===== src/rtl/instr_encoder_loader.sv =====
// instr_encoder_loader
//   Packs decoded RV32I instruction fields into 32-bit words, buffers them in a FIFO and
//   streams them into instruction memory at incrementing word addresses, starting at
//   BaseAddr. Acts as the program loader / self-test generator ahead of fetch.
//
// Ports
//   clk_i, rst_ni        clock (rising edge), asynchronous active-low reset
//   flush_i              sync clear: FIFO empty, address to BaseAddr, count and err cleared
//   in_valid_i/in_ready_o descriptor handshake
//   fmt_i                0=R 1=I 2=S 3=B 4=U 5=J, 6/7 illegal (accepted and dropped)
//   op_i, funct3_i, funct7b5_i, rd_i, rs1_i, rs2_i, imm_i   descriptor fields
//   imem_we_o, imem_addr_o, imem_wdata_o, imem_ready_i      memory write port
//   count_o              words written since reset/flush, saturating
//   err_o                sticky: a descriptor was dropped
//
// Configuration
//   ENC_ALIGN_CHECK_EN   when defined, drops B/J descriptors with an odd immediate and
//                        S/I descriptors whose immediate is outside the signed 12-bit range.

module instr_encoder_loader #(
  parameter int unsigned      Depth    = 4,
  parameter int unsigned      AddrW    = 32,
  parameter logic [AddrW-1:0] BaseAddr = '0
) (
  input  logic             clk_i,
  input  logic             rst_ni,
  input  logic             flush_i,
  input  logic             in_valid_i,
  output logic             in_ready_o,
  input  logic [2:0]       fmt_i,
  input  logic [6:0]       op_i,
  input  logic [2:0]       funct3_i,
  input  logic             funct7b5_i,
  input  logic [4:0]       rd_i,
  input  logic [4:0]       rs1_i,
  input  logic [4:0]       rs2_i,
  input  logic [31:0]      imm_i,
  output logic             imem_we_o,
  output logic [AddrW-1:0] imem_addr_o,
  output logic [31:0]      imem_wdata_o,
  input  logic             imem_ready_i,
  output logic [15:0]      count_o,
  output logic             err_o
);

  localparam int unsigned PtrW = $clog2(Depth);

  typedef enum logic [0:0] {StIdle, StWrite} state_e;

  state_e            state_q, state_d;
  logic [31:0]       mem_q [Depth];
  logic [PtrW:0]     wptr_q, wptr_d;
  logic [PtrW:0]     rptr_q, rptr_d;
  logic [PtrW:0]     occ, occ_next;
  logic [AddrW-1:0]  addr_q, addr_d;
  logic [15:0]       count_q, count_d;
  logic              err_q, err_d;

  logic              full, empty;
  logic              accept, push, pop;
  logic [31:0]       enc_word;
  logic              enc_legal;

  // Extra pointer MSB distinguishes full from empty.
  assign empty = (wptr_q == rptr_q);
  assign full  = (wptr_q[PtrW] != rptr_q[PtrW]) &&
                 (wptr_q[PtrW-1:0] == rptr_q[PtrW-1:0]);
  assign occ   = wptr_q - rptr_q;

  // Gated by reset so the port reads 0 while reset is held.
  assign in_ready_o = rst_ni & ~full & ~flush_i;
  assign accept     = in_valid_i & in_ready_o;
  assign push       = accept & enc_legal;
  assign pop        = (state_q == StWrite) & imem_ready_i & ~flush_i;

  // Field packer.
  always_comb begin
    enc_word  = '0;
    enc_legal = 1'b1;
    case (fmt_i)
      3'd0: enc_word = {1'b0, funct7b5_i, 5'b00000, rs2_i, rs1_i, funct3_i, rd_i, op_i};
      3'd1: begin
        if (op_i == 7'b0010011 && (funct3_i == 3'b001 || funct3_i == 3'b101)) begin
          // Shift-immediate: upper bits carry funct7, only shamt comes from imm.
          enc_word = {1'b0, funct7b5_i, 5'b00000, imm_i[4:0], rs1_i, funct3_i, rd_i, op_i};
        end else begin
          enc_word = {imm_i[11:0], rs1_i, funct3_i, rd_i, op_i};
        end
      end
      3'd2: enc_word = {imm_i[11:5], rs2_i, rs1_i, funct3_i, imm_i[4:0], op_i};
      3'd3: enc_word = {imm_i[12], imm_i[10:5], rs2_i, rs1_i, funct3_i, imm_i[4:1],
                        imm_i[11], op_i};
      3'd4: enc_word = {imm_i[31:12], rd_i, op_i};
      3'd5: enc_word = {imm_i[20], imm_i[10:1], imm_i[11], imm_i[19:12], rd_i, op_i};
      default: enc_legal = 1'b0;
    endcase
`ifdef ENC_ALIGN_CHECK_EN
    // Signed 12-bit range means bits 31..11 are all equal.
    if ((fmt_i == 3'd1 || fmt_i == 3'd2) && !((&imm_i[31:11]) || !(|imm_i[31:11]))) begin
      enc_legal = 1'b0;
    end
    if ((fmt_i == 3'd3 || fmt_i == 3'd5) && imm_i[0]) begin
      enc_legal = 1'b0;
    end
`endif
  end

  // Writer FSM and bookkeeping next-state.
  always_comb begin
    state_d  = state_q;
    wptr_d   = wptr_q;
    rptr_d   = rptr_q;
    addr_d   = addr_q;
    count_d  = count_q;
    err_d    = err_q;
    occ_next = occ + (PtrW+1)'(push) - (PtrW+1)'(pop);

    if (push) begin
      wptr_d = wptr_q + 1'b1;
    end
    if (accept && !enc_legal) begin
      err_d = 1'b1;
    end

    case (state_q)
      StIdle: begin
        // Go straight to WRITE on the accepting edge to meet one-cycle latency.
        if (push || !empty) begin
          state_d = StWrite;
        end
      end
      StWrite: begin
        if (pop) begin
          rptr_d  = rptr_q + 1'b1;
          addr_d  = addr_q + AddrW'(4);
          if (count_q != 16'hFFFF) begin
            count_d = count_q + 16'd1;
          end
          if (occ_next == '0) begin
            state_d = StIdle;
          end
        end
      end
      default: state_d = StIdle;
    endcase

    if (flush_i) begin
      state_d = StIdle;
      wptr_d  = '0;
      rptr_d  = '0;
      addr_d  = BaseAddr;
      count_d = '0;
      err_d   = 1'b0;
    end
  end

  always_ff @(posedge clk_i or negedge rst_ni) begin
    if (!rst_ni) begin
      state_q <= StIdle;
      wptr_q  <= '0;
      rptr_q  <= '0;
      addr_q  <= BaseAddr;
      count_q <= '0;
      err_q   <= 1'b0;
    end else begin
      state_q <= state_d;
      wptr_q  <= wptr_d;
      rptr_q  <= rptr_d;
      addr_q  <= addr_d;
      count_q <= count_d;
      err_q   <= err_d;
    end
  end

  // Storage needs no reset: pointers define validity.
  always_ff @(posedge clk_i) begin
    if (push) begin
      mem_q[wptr_q[PtrW-1:0]] <= enc_word;
    end
  end

  assign imem_we_o    = (state_q == StWrite);
  assign imem_addr_o  = addr_q;
  assign imem_wdata_o = imem_we_o ? mem_q[rptr_q[PtrW-1:0]] : 32'd0;
  assign count_o      = count_q;
  assign err_o        = err_q;

endmodule

===== config.mk =====
export PLATFORM = asap7
export DESIGN_NAME = instr_encoder_loader
export DESIGN_NICKNAME = d
export VERILOG_FILES = /design/src/rtl/instr_encoder_loader.sv
export SDC_FILE = /design/constraint.sdc
export NUM_CORES = 1
export LEC_CHECK = 0
export BUFFER_PORTS_ARGS = -buffer_cell BUFx2_ASAP7_75t_R
export CAP_MARGIN = 20
export CORE_MARGIN = 1.2
export CORE_UTILIZATION = 50
export CORNER = TC
export CTS_BUF_LIST = BUFx2_ASAP7_75t_R BUFx4_ASAP7_75t_R BUFx8_ASAP7_75t_R
export DETAILED_ROUTE_END_ITERATION = 16
export PLACE_DENSITY = 0.69
export SLEW_MARGIN = 20
export SYNTH_ARGS = -nofsm -noshare
export SYNTH_HDL_FRONTEND = slang
export SYNTH_SLANG_ARGS = --single-unit

===== constraint.sdc =====
# times in ps, capacitances in fF
create_clock -name clk_i -period 740 [get_ports clk_i]
set_clock_uncertainty 20 [all_clocks]
set_input_delay 74 -clock clk_i [delete_from_list [all_inputs] [get_ports clk_i]]
set_output_delay 74 -clock clk_i [all_outputs]
set_load 10 [all_outputs]

=== Word-level counts from Yosys, hierarchy flattened ===
Memory sizes are Yosys's and may differ from the RTL's.
Index checks and enable logic that the tools add are counted.

* RAM bits: 128
* Output and inout bits: 83
* Input port bits: 66
* Memories kept: 1
* ROM bits: 0
* Word-level logic and storage cells: 77
* Bits in latches: 0
* Flip-flop bits (word level): 56

{| class="wikitable"
|+ Memories
! name !! depth !! bits a word !! read ports !! clocked after Yosys merged registers in !! write ports !! RTL line !! RTL
|-
| mem_q || 4 || 32 || 1 || 0 || 1 || 51 || <nowiki>logic [31:0] mem_q [Depth];</nowiki>
|}

* Reduce and logical (&&, ||, !) cells: 17
* Order comparisons: 0
* Bitwise operators: 9
* Equal/unequal tests: 12
* Shift-type cells: 0
* $mul: 0
* Add/subtract/negate cells: 7
* Multiplexer cells: 25
* Div/mod/pow operators: 0

{| class="wikitable"
|+ Operators by type and width
! cell !! count
|-
| one-hot mux 32 bit (6 select lines) || 1
|-
| 2-to-1 mux 32 bit || 5
|-
| 2-to-1 mux 16 bit || 4
|-
| adder 32 x 3 -> 32 bit (second input constant) || 1
|-
| adder 16 x 1 -> 16 bit (second input constant) || 1
|-
| inequality test 16 bit (second input constant) || 1
|-
| 2-to-1 mux 3 bit || 5
|-
| nonzero test 2 bit || 5
|-
| equality test 3 bit (second input constant) || 3
|-
| 2-to-1 mux 1 bit || 9
|-
| equality test 7 x 5 -> 1 bit (second input constant) || 1
|-
| adder 3 x 1 -> 3 bit (second input constant) || 2
|-
| bitwise AND 1 bit || 6
|-
| equality test 3 x 1 -> 1 bit (second input constant) || 2
|-
| equality test 3 x 2 -> 1 bit (second input constant) || 2
|-
| logical NOT 3 bit || 2
|-
| OR reduction 6 bit || 1
|-
| adder 3 x 1 -> 3 bit || 1
|-
| equality test 3 bit || 1
|-
| logical AND 1 bit || 3
|-
| NOT 1 bit || 3
|-
| AND reduction 3 bit || 1
|-
| subtractor 3 x 1 -> 3 bit || 1
|-
| subtractor 3 bit || 1
|-
| other kinds (6) || 8
|}

=== Logic depth before layout (Yosys ltp) ===
* Depth in word-level cells: 14
* Gate-level depth with buffers: 10
* Depth with buffers taken out: 10

=== Worst setup path after synthesis ===
Ideal clock, no wire load.

* Path type: register to register
* Start: register state_q (netlist: imem_we_o)
* End: register state_q (netlist: imem_we_o)
* Cell stages (with the launch flop): 11
* Path slack: 365.0 ps
* Clock period less this slack: 375.0 ps
* Setup time: 9.5 ps
* Data required time: 710.5 ps
* Data arrival time: 345.5 ps
* Path buffers: 0
* Path through: DFFASRHQNx1 -> INVx1 -> AND3x1 -> INVx1 -> FAx1 -> INVx1 -> FAx1 -> XOR2x2 -> OR4x1 -> NOR2x1 -> AOI211x1

* Longest elaborated chain between the ends: 8
* Elaborated cells between the ends (all ways): 9
* Classes of those cells: 1 x add/sub; 4 x mux; 3 x bitwise; 1 x reduce/logical

{| class="wikitable"
|+ RTL lines
! item !! RTL line !! RTL
|-
| start, declared || 50 || <nowiki>state_e state_q, state_d;</nowiki>
|-
| start signal, assigned || 159 || <nowiki>state_q <= StIdle;</nowiki>
|-
| start signal, assigned || 166 || <nowiki>state_q <= state_d;</nowiki>
|-
| bitwise AND 1 bit (2 in series) || 74 || <nowiki>assign pop = (state_q == StWrite) & imem_ready_i & ~flush_i;</nowiki>
|-
| subtractor 3 x 1 -> 3 bit || 116 || <nowiki>occ_next = occ + (PtrW+1)'(push) - (PtrW+1)'(pop);</nowiki>
|-
| logical NOT 3 bit || 139 || <nowiki>if (occ_next == '0) begin</nowiki>
|-
| 2-to-1 mux 1 bit || 139 ||
|-
| 2-to-1 mux 1 bit || 133 || <nowiki>if (pop) begin</nowiki>
|-
| one-hot mux 1 bit (2 select lines) (*) || 125 || <nowiki>case (state_q)</nowiki>
|-
| 2-to-1 mux 1 bit (*) || 147 || <nowiki>if (flush_i) begin</nowiki>
|-
| net state_d || 50 ||
|}

Mark *: on every way through the listed nets, which the timed path passes. The rest lies on a longest branch.
A chain may end at the register's enable or synchronous reset.

=== Worst setup path after layout ===
* Start: register rptr_q[0]
* End: output imem_wdata_o[23]

* Longest elaborated chain between the ends: 2

{| class="wikitable"
|+ RTL lines
! item !! RTL line !! RTL
|-
| start, declared || 53 || <nowiki>logic [PtrW:0] rptr_q, rptr_d;</nowiki>
|-
| start signal, assigned || 168 || <nowiki>rptr_q <= rptr_d;</nowiki>
|-
| memory read (4 x 32 bit) || n/a ||
|-
| 2-to-1 mux 32 bit || 184 || <nowiki>assign imem_wdata_o = imem_we_o ? mem_q[rptr_q[PtrW-1:0]] : 32'd0;</nowiki>
|-
| end, declared || 40 || <nowiki>output logic [31:0] imem_wdata_o,</nowiki>
|}

No other way between the ends.

==> flow_summary.html <==
<table>
<tr><th>Metric</th><th>Value</th></tr>
<tr><th colspan="2">Run status</th></tr>
<tr><td>Run status</td><td>completed</td></tr>
<tr><th colspan="2">Setup path</th></tr>
<tr><td>Start point of the critical path</td><td>rptr_q[0]</td></tr>
<tr><td>Required arrival time at the worst endpoint</td><td>646 ps</td></tr>
<tr><td>Peak fanout along the critical path</td><td>33</td></tr>
<tr><td>CP max stage delay</td><td>117 ps</td></tr>
<tr><td>Critical path start-end classification</td><td>flop to output port</td></tr>
<tr><td>Worst Reg-to-Reg Cells</td><td>5</td></tr>
<tr><td>Capture point of the worst path</td><td>imem_wdata_o[23]</td></tr>
<tr><td>Number of gates on the worst path with buffers counted</td><td>5</td></tr>
<tr><td>End of the worst register-to-register path</td><td>mem_q[0][25]</td></tr>
<tr><td>Category of the worst setup path launch point</td><td>flop</td></tr>
<tr><td>Critical path arrival</td><td>511 ps</td></tr>
<tr><td>CP top delay family</td><td>buffers and inverters</td></tr>
<tr><td>Critical-path top delay cell</td><td>DFFASRHQNx1_ASAP7_75t_R</td></tr>
<tr><td>Setup slack of the most critical reg-to-reg path</td><td>220 ps</td></tr>
<tr><td>Crit path buf inv count</td><td>3</td></tr>
<tr><td>Critical register-to-register path startpoint</td><td>rptr_q[0]</td></tr>
<tr><td>Kind of end point of the critical path</td><td>output port</td></tr>
<tr><td>Sequence of cells on the critical path</td><td>BUFx3, INVx1, OA211x2, OA21x2, BUFx2</td></tr>
<tr><th colspan="2">Global routing</th></tr>
<tr><td>Wire length of the first global-routing pass</td><td>4776 um</td></tr>
<tr><td>Maximum number of pins on one net before global-route repair</td><td>132</td></tr>
<tr><td>Sum of overflow across all layers after global routing</td><td>0</td></tr>
<tr><td>GR Util All Layers</td><td>10.06%</td></tr>
<tr><td>Number of global-route vias before repair</td><td>9,180</td></tr>
<tr><th colspan="2">Timing</th></tr>
<tr><td>Worst-margin pin slew</td><td>240.1 ps</td></tr>
<tr><td>Total count of hold-check failures in the final report</td><td>0</td></tr>
<tr><td>Final Slew Violations</td><td>0</td></tr>
<tr><td>Final setup violation count</td><td>0</td></tr>
<tr><td>Unrepaired setup endpoints after global routing</td><td>false</td></tr>
<tr><td>Accumulated negative setup slack</td><td>0 ps</td></tr>
<tr><td>Fin crit share</td><td>81.77%</td></tr>
<tr><td>Minimum clock period</td><td>605.1 ps</td></tr>
<tr><td>Crit path setup slack, layout</td><td>134.9 ps</td></tr>
<tr><td>Relative slew margins</td><td>24.96%</td></tr>
<tr><td>Fmax</td><td>1653 MHz</td></tr>
<tr><th colspan="2">Placed design</th></tr>
<tr><td>HPWL reported at the end of detailed placement</td><td>2168 um</td></tr>
<tr><td>RD Place Congestion</td><td>0.5400</td></tr>
<tr><td>Worst setup slack before clock tree synthesis</td><td>230.3 ps</td></tr>
<tr><td>Input/output buffers</td><td>146</td></tr>
<tr><th colspan="2">Clock tree</th></tr>
<tr><td>Cts repair resizes</td><td>0</td></tr>
<tr><td>Clock insertion delay at the later pin of the skew report</td><td>82 ps</td></tr>
<tr><td>TritonCTS buffer count</td><td>17</td></tr>
<tr><td>Clock Pin Slew Worst Setup and Hold Paths</td><td>19 ps</td></tr>
<tr><td>Clock tree from TritonCTS</td><td>built</td></tr>
<tr><td>CTS max path bufs</td><td>2</td></tr>
<tr><td>Clk sinks</td><td>182</td></tr>
<tr><td>CTS HTree Levels</td><td>4</td></tr>
<tr><td>Clk root buf</td><td>BUFx4_ASAP7_75t_R</td></tr>
<tr><th colspan="2">Routing</th></tr>
<tr><td>DRT antenna net count</td><td>0</td></tr>
<tr><td>Post-detailed-route DRC marker count</td><td>0</td></tr>
<tr><td>Vias per inst</td><td>7.400</td></tr>
<tr><td>Detailed Route WL</td><td>3089 um</td></tr>
<tr><td>Per-cell routed wire length</td><td>2.216 um</td></tr>
<tr><td>1st-pass router iterations</td><td>4</td></tr>
<tr><td>Routed via count</td><td>10,320</td></tr>
<tr><td>Detailed Route Iter0 Violations</td><td>244</td></tr>
<tr><th colspan="2">Logic synthesis</th></tr>
<tr><td>Synth async-reset ratio</td><td>29.67%</td></tr>
<tr><td>Synthesized-area fraction occupied by ao, oa, aoi and oai cells</td><td>23.79%</td></tr>
<tr><td>Adder-cell share of the synthesized area</td><td>0.2882%</td></tr>
<tr><td>Total standard cell area after synthesis</td><td>141.6 um2</td></tr>
<tr><td>Synth Register Bits</td><td>182</td></tr>
<tr><td>Cell type with the largest total area after synthesis</td><td>DFFHQNx1_ASAP7_75t_R</td></tr>
<tr><td>Number of standard cells after synthesis</td><td>1,096</td></tr>
<tr><td>Synthesized-area fraction occupied by xor and xnor cells</td><td>2.625%</td></tr>
<tr><td>Yosys Warn Count</td><td>1</td></tr>
<tr><td>Share of the yosys chip area belonging to registers</td><td>40.81%</td></tr>
<tr><td>Synth Flop Type</td><td>DFFHQNx1_ASAP7_75t_R</td></tr>
<tr><td>Post-synthesis share of cell area spent on and, or, nand and nor gates</td><td>24.60%</td></tr>
<tr><td>Top cells by area, synth</td><td>DFFHQNx1_ASAP7_75t_R (26%), DFFASRHQNx1_ASAP7_75t_R (14%), NAND2x1_ASAP7_75t_R (11%), OA21x2_ASAP7_75t_R (9.0%), OA211x2_ASAP7_75t_R (5.8%)</td></tr>
<tr><td>Top-area cell type share of the netlist area</td><td>26.35%</td></tr>
<tr><td>Distinct cells, synth</td><td>40</td></tr>
<tr><td>Dominant combinational cell family by area after synthesis</td><td>simple AND/OR/NAND/NOR gates</td></tr>
<tr><td>Mapped Avg Cell Area</td><td>0.1292 um2</td></tr>
<tr><th colspan="2">Pwr</th></tr>
<tr><td>Fraction of power consumed by the clock network</td><td>29.0%</td></tr>
<tr><td>Switching Power</td><td>0.2370 mW</td></tr>
<tr><td>Ratio of total power to cell area</td><td>4511 mW/mm2</td></tr>
<tr><td>Sequential share of power</td><td>45.3%</td></tr>
<tr><td>Maximum vdd drop</td><td>1448 uV</td></tr>
<tr><td>Int Power</td><td>0.4811 mW</td></tr>
<tr><td>Comb pwr share</td><td>25.7%</td></tr>
<tr><td>Total Power</td><td>0.7182 mW</td></tr>
<tr><td>Sw frac</td><td>32.99%</td></tr>
<tr><td>Leakage power</td><td>140.9 nW</td></tr>
<tr><th colspan="2">Run</th></tr>
<tr><td>Maximum capacitance violations</td><td>0</td></tr>
<tr><th colspan="2">Floorplan</th></tr>
<tr><td>Vert. Die Dim</td><td>19.23 um</td></tr>
<tr><td>Floorplan Core Area</td><td>275.7 um2</td></tr>
<tr><td>Overall die width</td><td>19.23 um</td></tr>
<tr><td>Die area</td><td>369.8 um2</td></tr>
<tr><td>Ports</td><td>149</td></tr>
<tr><td>Std cell rows</td><td>61</td></tr>
<tr><td>Starting density of the core</td><td>51.37%</td></tr>
<tr><th colspan="2">Final layout</th></tr>
<tr><td>Total of fill cells in the finished design</td><td>1,551</td></tr>
<tr><td>Final standard cell utilization of the core</td><td>57.74%</td></tr>
<tr><td>Area growth syn-to-layout</td><td>12.40%</td></tr>
<tr><td>Diode count</td><td>0</td></tr>
<tr><td>Proportion of layout cells with a drive suffix above 1</td><td>39.94%</td></tr>
<tr><td>Number of nets in the layout</td><td>1,327</td></tr>
<tr><th colspan="2">Min path</th></tr>
<tr><td>Hold WC Path Type</td><td>input port to flop</td></tr>
</table>
[how the worst min path moves through the flow]
stage	slack, ps	endpoint	from	cells past startpoint
2_1_floorplan	32	mem_q[1][12]	mem_q[1][12]	1
3_3_place_gp	33	mem_q[0][11]	mem_q[0][11]	1
3_5_place_dp	34	mem_q[1][17]	mem_q[1][17]	1
4_1_cts	8	count_o[15]	flush_i	3
5_1_grt	7	count_o[15]	flush_i	3
6_report	10	count_o[15]	flush_i	3
[cell usage in the layout, fill, tap and decap left out, types with 3 or more instances in the layout]
master	count
AO21x1_ASAP7_75t_R	28
XOR2x2_ASAP7_75t_R	4
NAND3x1_ASAP7_75t_R	5
TIEHIx1_ASAP7_75t_R	54
AND3x2_ASAP7_75t_R	6
NAND2x1_ASAP7_75t_R	174
AND4x1_ASAP7_75t_R	8
CKINVDCx5p33_ASAP7_75t_R	3
BUFx2_ASAP7_75t_R	148
DFFHQNx1_ASAP7_75t_R	128
OA211x2_ASAP7_75t_R	70
INVx1_ASAP7_75t_R	136
OR2x2_ASAP7_75t_R	15
BUFx3_ASAP7_75t_R	10
BUFx8_ASAP7_75t_R	18
OAI21x1_ASAP7_75t_R	18
AND3x1_ASAP7_75t_R	29
AND2x2_ASAP7_75t_R	74
OR3x1_ASAP7_75t_R	31
OA222x2_ASAP7_75t_R	4
AOI22x1_ASAP7_75t_R	13
OR5x1_ASAP7_75t_R	9
OR4x1_ASAP7_75t_R	19
AOI21x1_ASAP7_75t_R	26
AOI211x1_ASAP7_75t_R	4
AO22x1_ASAP7_75t_R	10
OA21x2_ASAP7_75t_R	125
DFFASRHQNx1_ASAP7_75t_R	54
XNOR2x2_ASAP7_75t_R	17
NOR2x1_ASAP7_75t_R	5
[worst register-to-register path, delay by kind of cell (launching register included)]
family                 cells  stage delay, ps
AO/OA/AOI/OAI              1              58
XOR/XNOR                   1              55
buffers and inverters      1              83
flip-flops                 1             114
AND/OR/NAND/NOR            2             177
[power groups by stage]
stage,clock network (mW),logic [mW],registers (mW)
2_1_floorplan,0,0.154,0.332
3_3_place_gp,0,0.184,0.335
3_5_place_dp,0,0.184,0.335
4_1_cts,0.209,0.185,0.326
5_1_grt,0.217,0.193,0.327
6_report,0.208,0.185,0.325
[logic make-up after synthesis]
| family | count (synthesis) |
|---|---|
| flip-flops | 182 |
| AND/OR/NAND/NOR | 382 |
| XOR/XNOR | 23 |
| other | 2 |
| adder cells (fa/ha/maj) | 2 |
| AO/OA/AOI/OAI | 302 |
| buffers and inverters | 203 |
[cells in the mapped netlist, drive strengths merged (4+ instances only)]
| master | n |
|---|---|
| AND2 | 74 |
| AND3 | 35 |
| AND4 | 8 |
| AO21 | 28 |
| AO22 | 10 |
| AOI21 | 26 |
| AOI211 | 4 |
| AOI22 | 13 |
| BUF | 68 |
| DFFASRHQN | 54 |
| DFFHQN | 128 |
| INV | 135 |
| NAND2 | 175 |
| NAND3 | 5 |
| NOR2 | 5 |
| OA21 | 125 |
| OA211 | 70 |
| OA222 | 4 |
| OAI21 | 18 |
| OR2 | 15 |
| OR3 | 32 |
| OR4 | 19 |
| OR5 | 10 |
| XNOR2 | 19 |
| XOR2 | 4 |
[routing by layer]
metal	wire, um	track usage, %	vias up	share of wire, %
M1	-	-	3939	-
M2	1276	25.29	5691	41
M3	1398	18.70	578	45
M4	274	2.345	105	8.9
M5	139	3.222	2	4.5
M6	0	0	0	0
M7	0	0	-	0
[area by class of cell]
cell class | count | area (um2) | area share [%]
multi-input combinational | 709 | 72.67 | 45.65
timing repair buffer | 158 | 11.74 | 7.372
clock inverter | 12 | 1.764 | 1.108
tap | 122 | 3.558 | 2.235
tie | 56 | 2.449 | 1.539
sequential | 182 | 57.80 | 36.30
inverter | 135 | 5.905 | 3.709
clock buffer | 20 | 3.324 | 2.088
[state kept, by name, indices dropped and copies added, names as in the netlist]
| name | flops |
|---|---|
| count_o | 16 |
| err_o | 1 |
| imem_addr_o | 30 |
| imem_we_o | 1 |
| mem_q | 128 |
| rptr_q | 3 |
| wptr_q | 3 |
[metrics by stage]
step / std cells / cell area, um2 / hold slack (ps)
final: 1394 / 159.2 / 9.827
after global routing: 1394 / 159.2 / 7.100
after detailed placement: 1361 / 154.0 / 33.68
after global placement: 1361 / 154.0 / 33.32
after CTS: 1394 / 159.2 / 8.126
after floorplan: 1150 / 144.0 / 32.07
[timing repair]
action	CTS	global route
endpoints found under the hold margin	2	0
setup buffers	0	0
hold buffers	1	0
(Power assumes the default switching activity.)
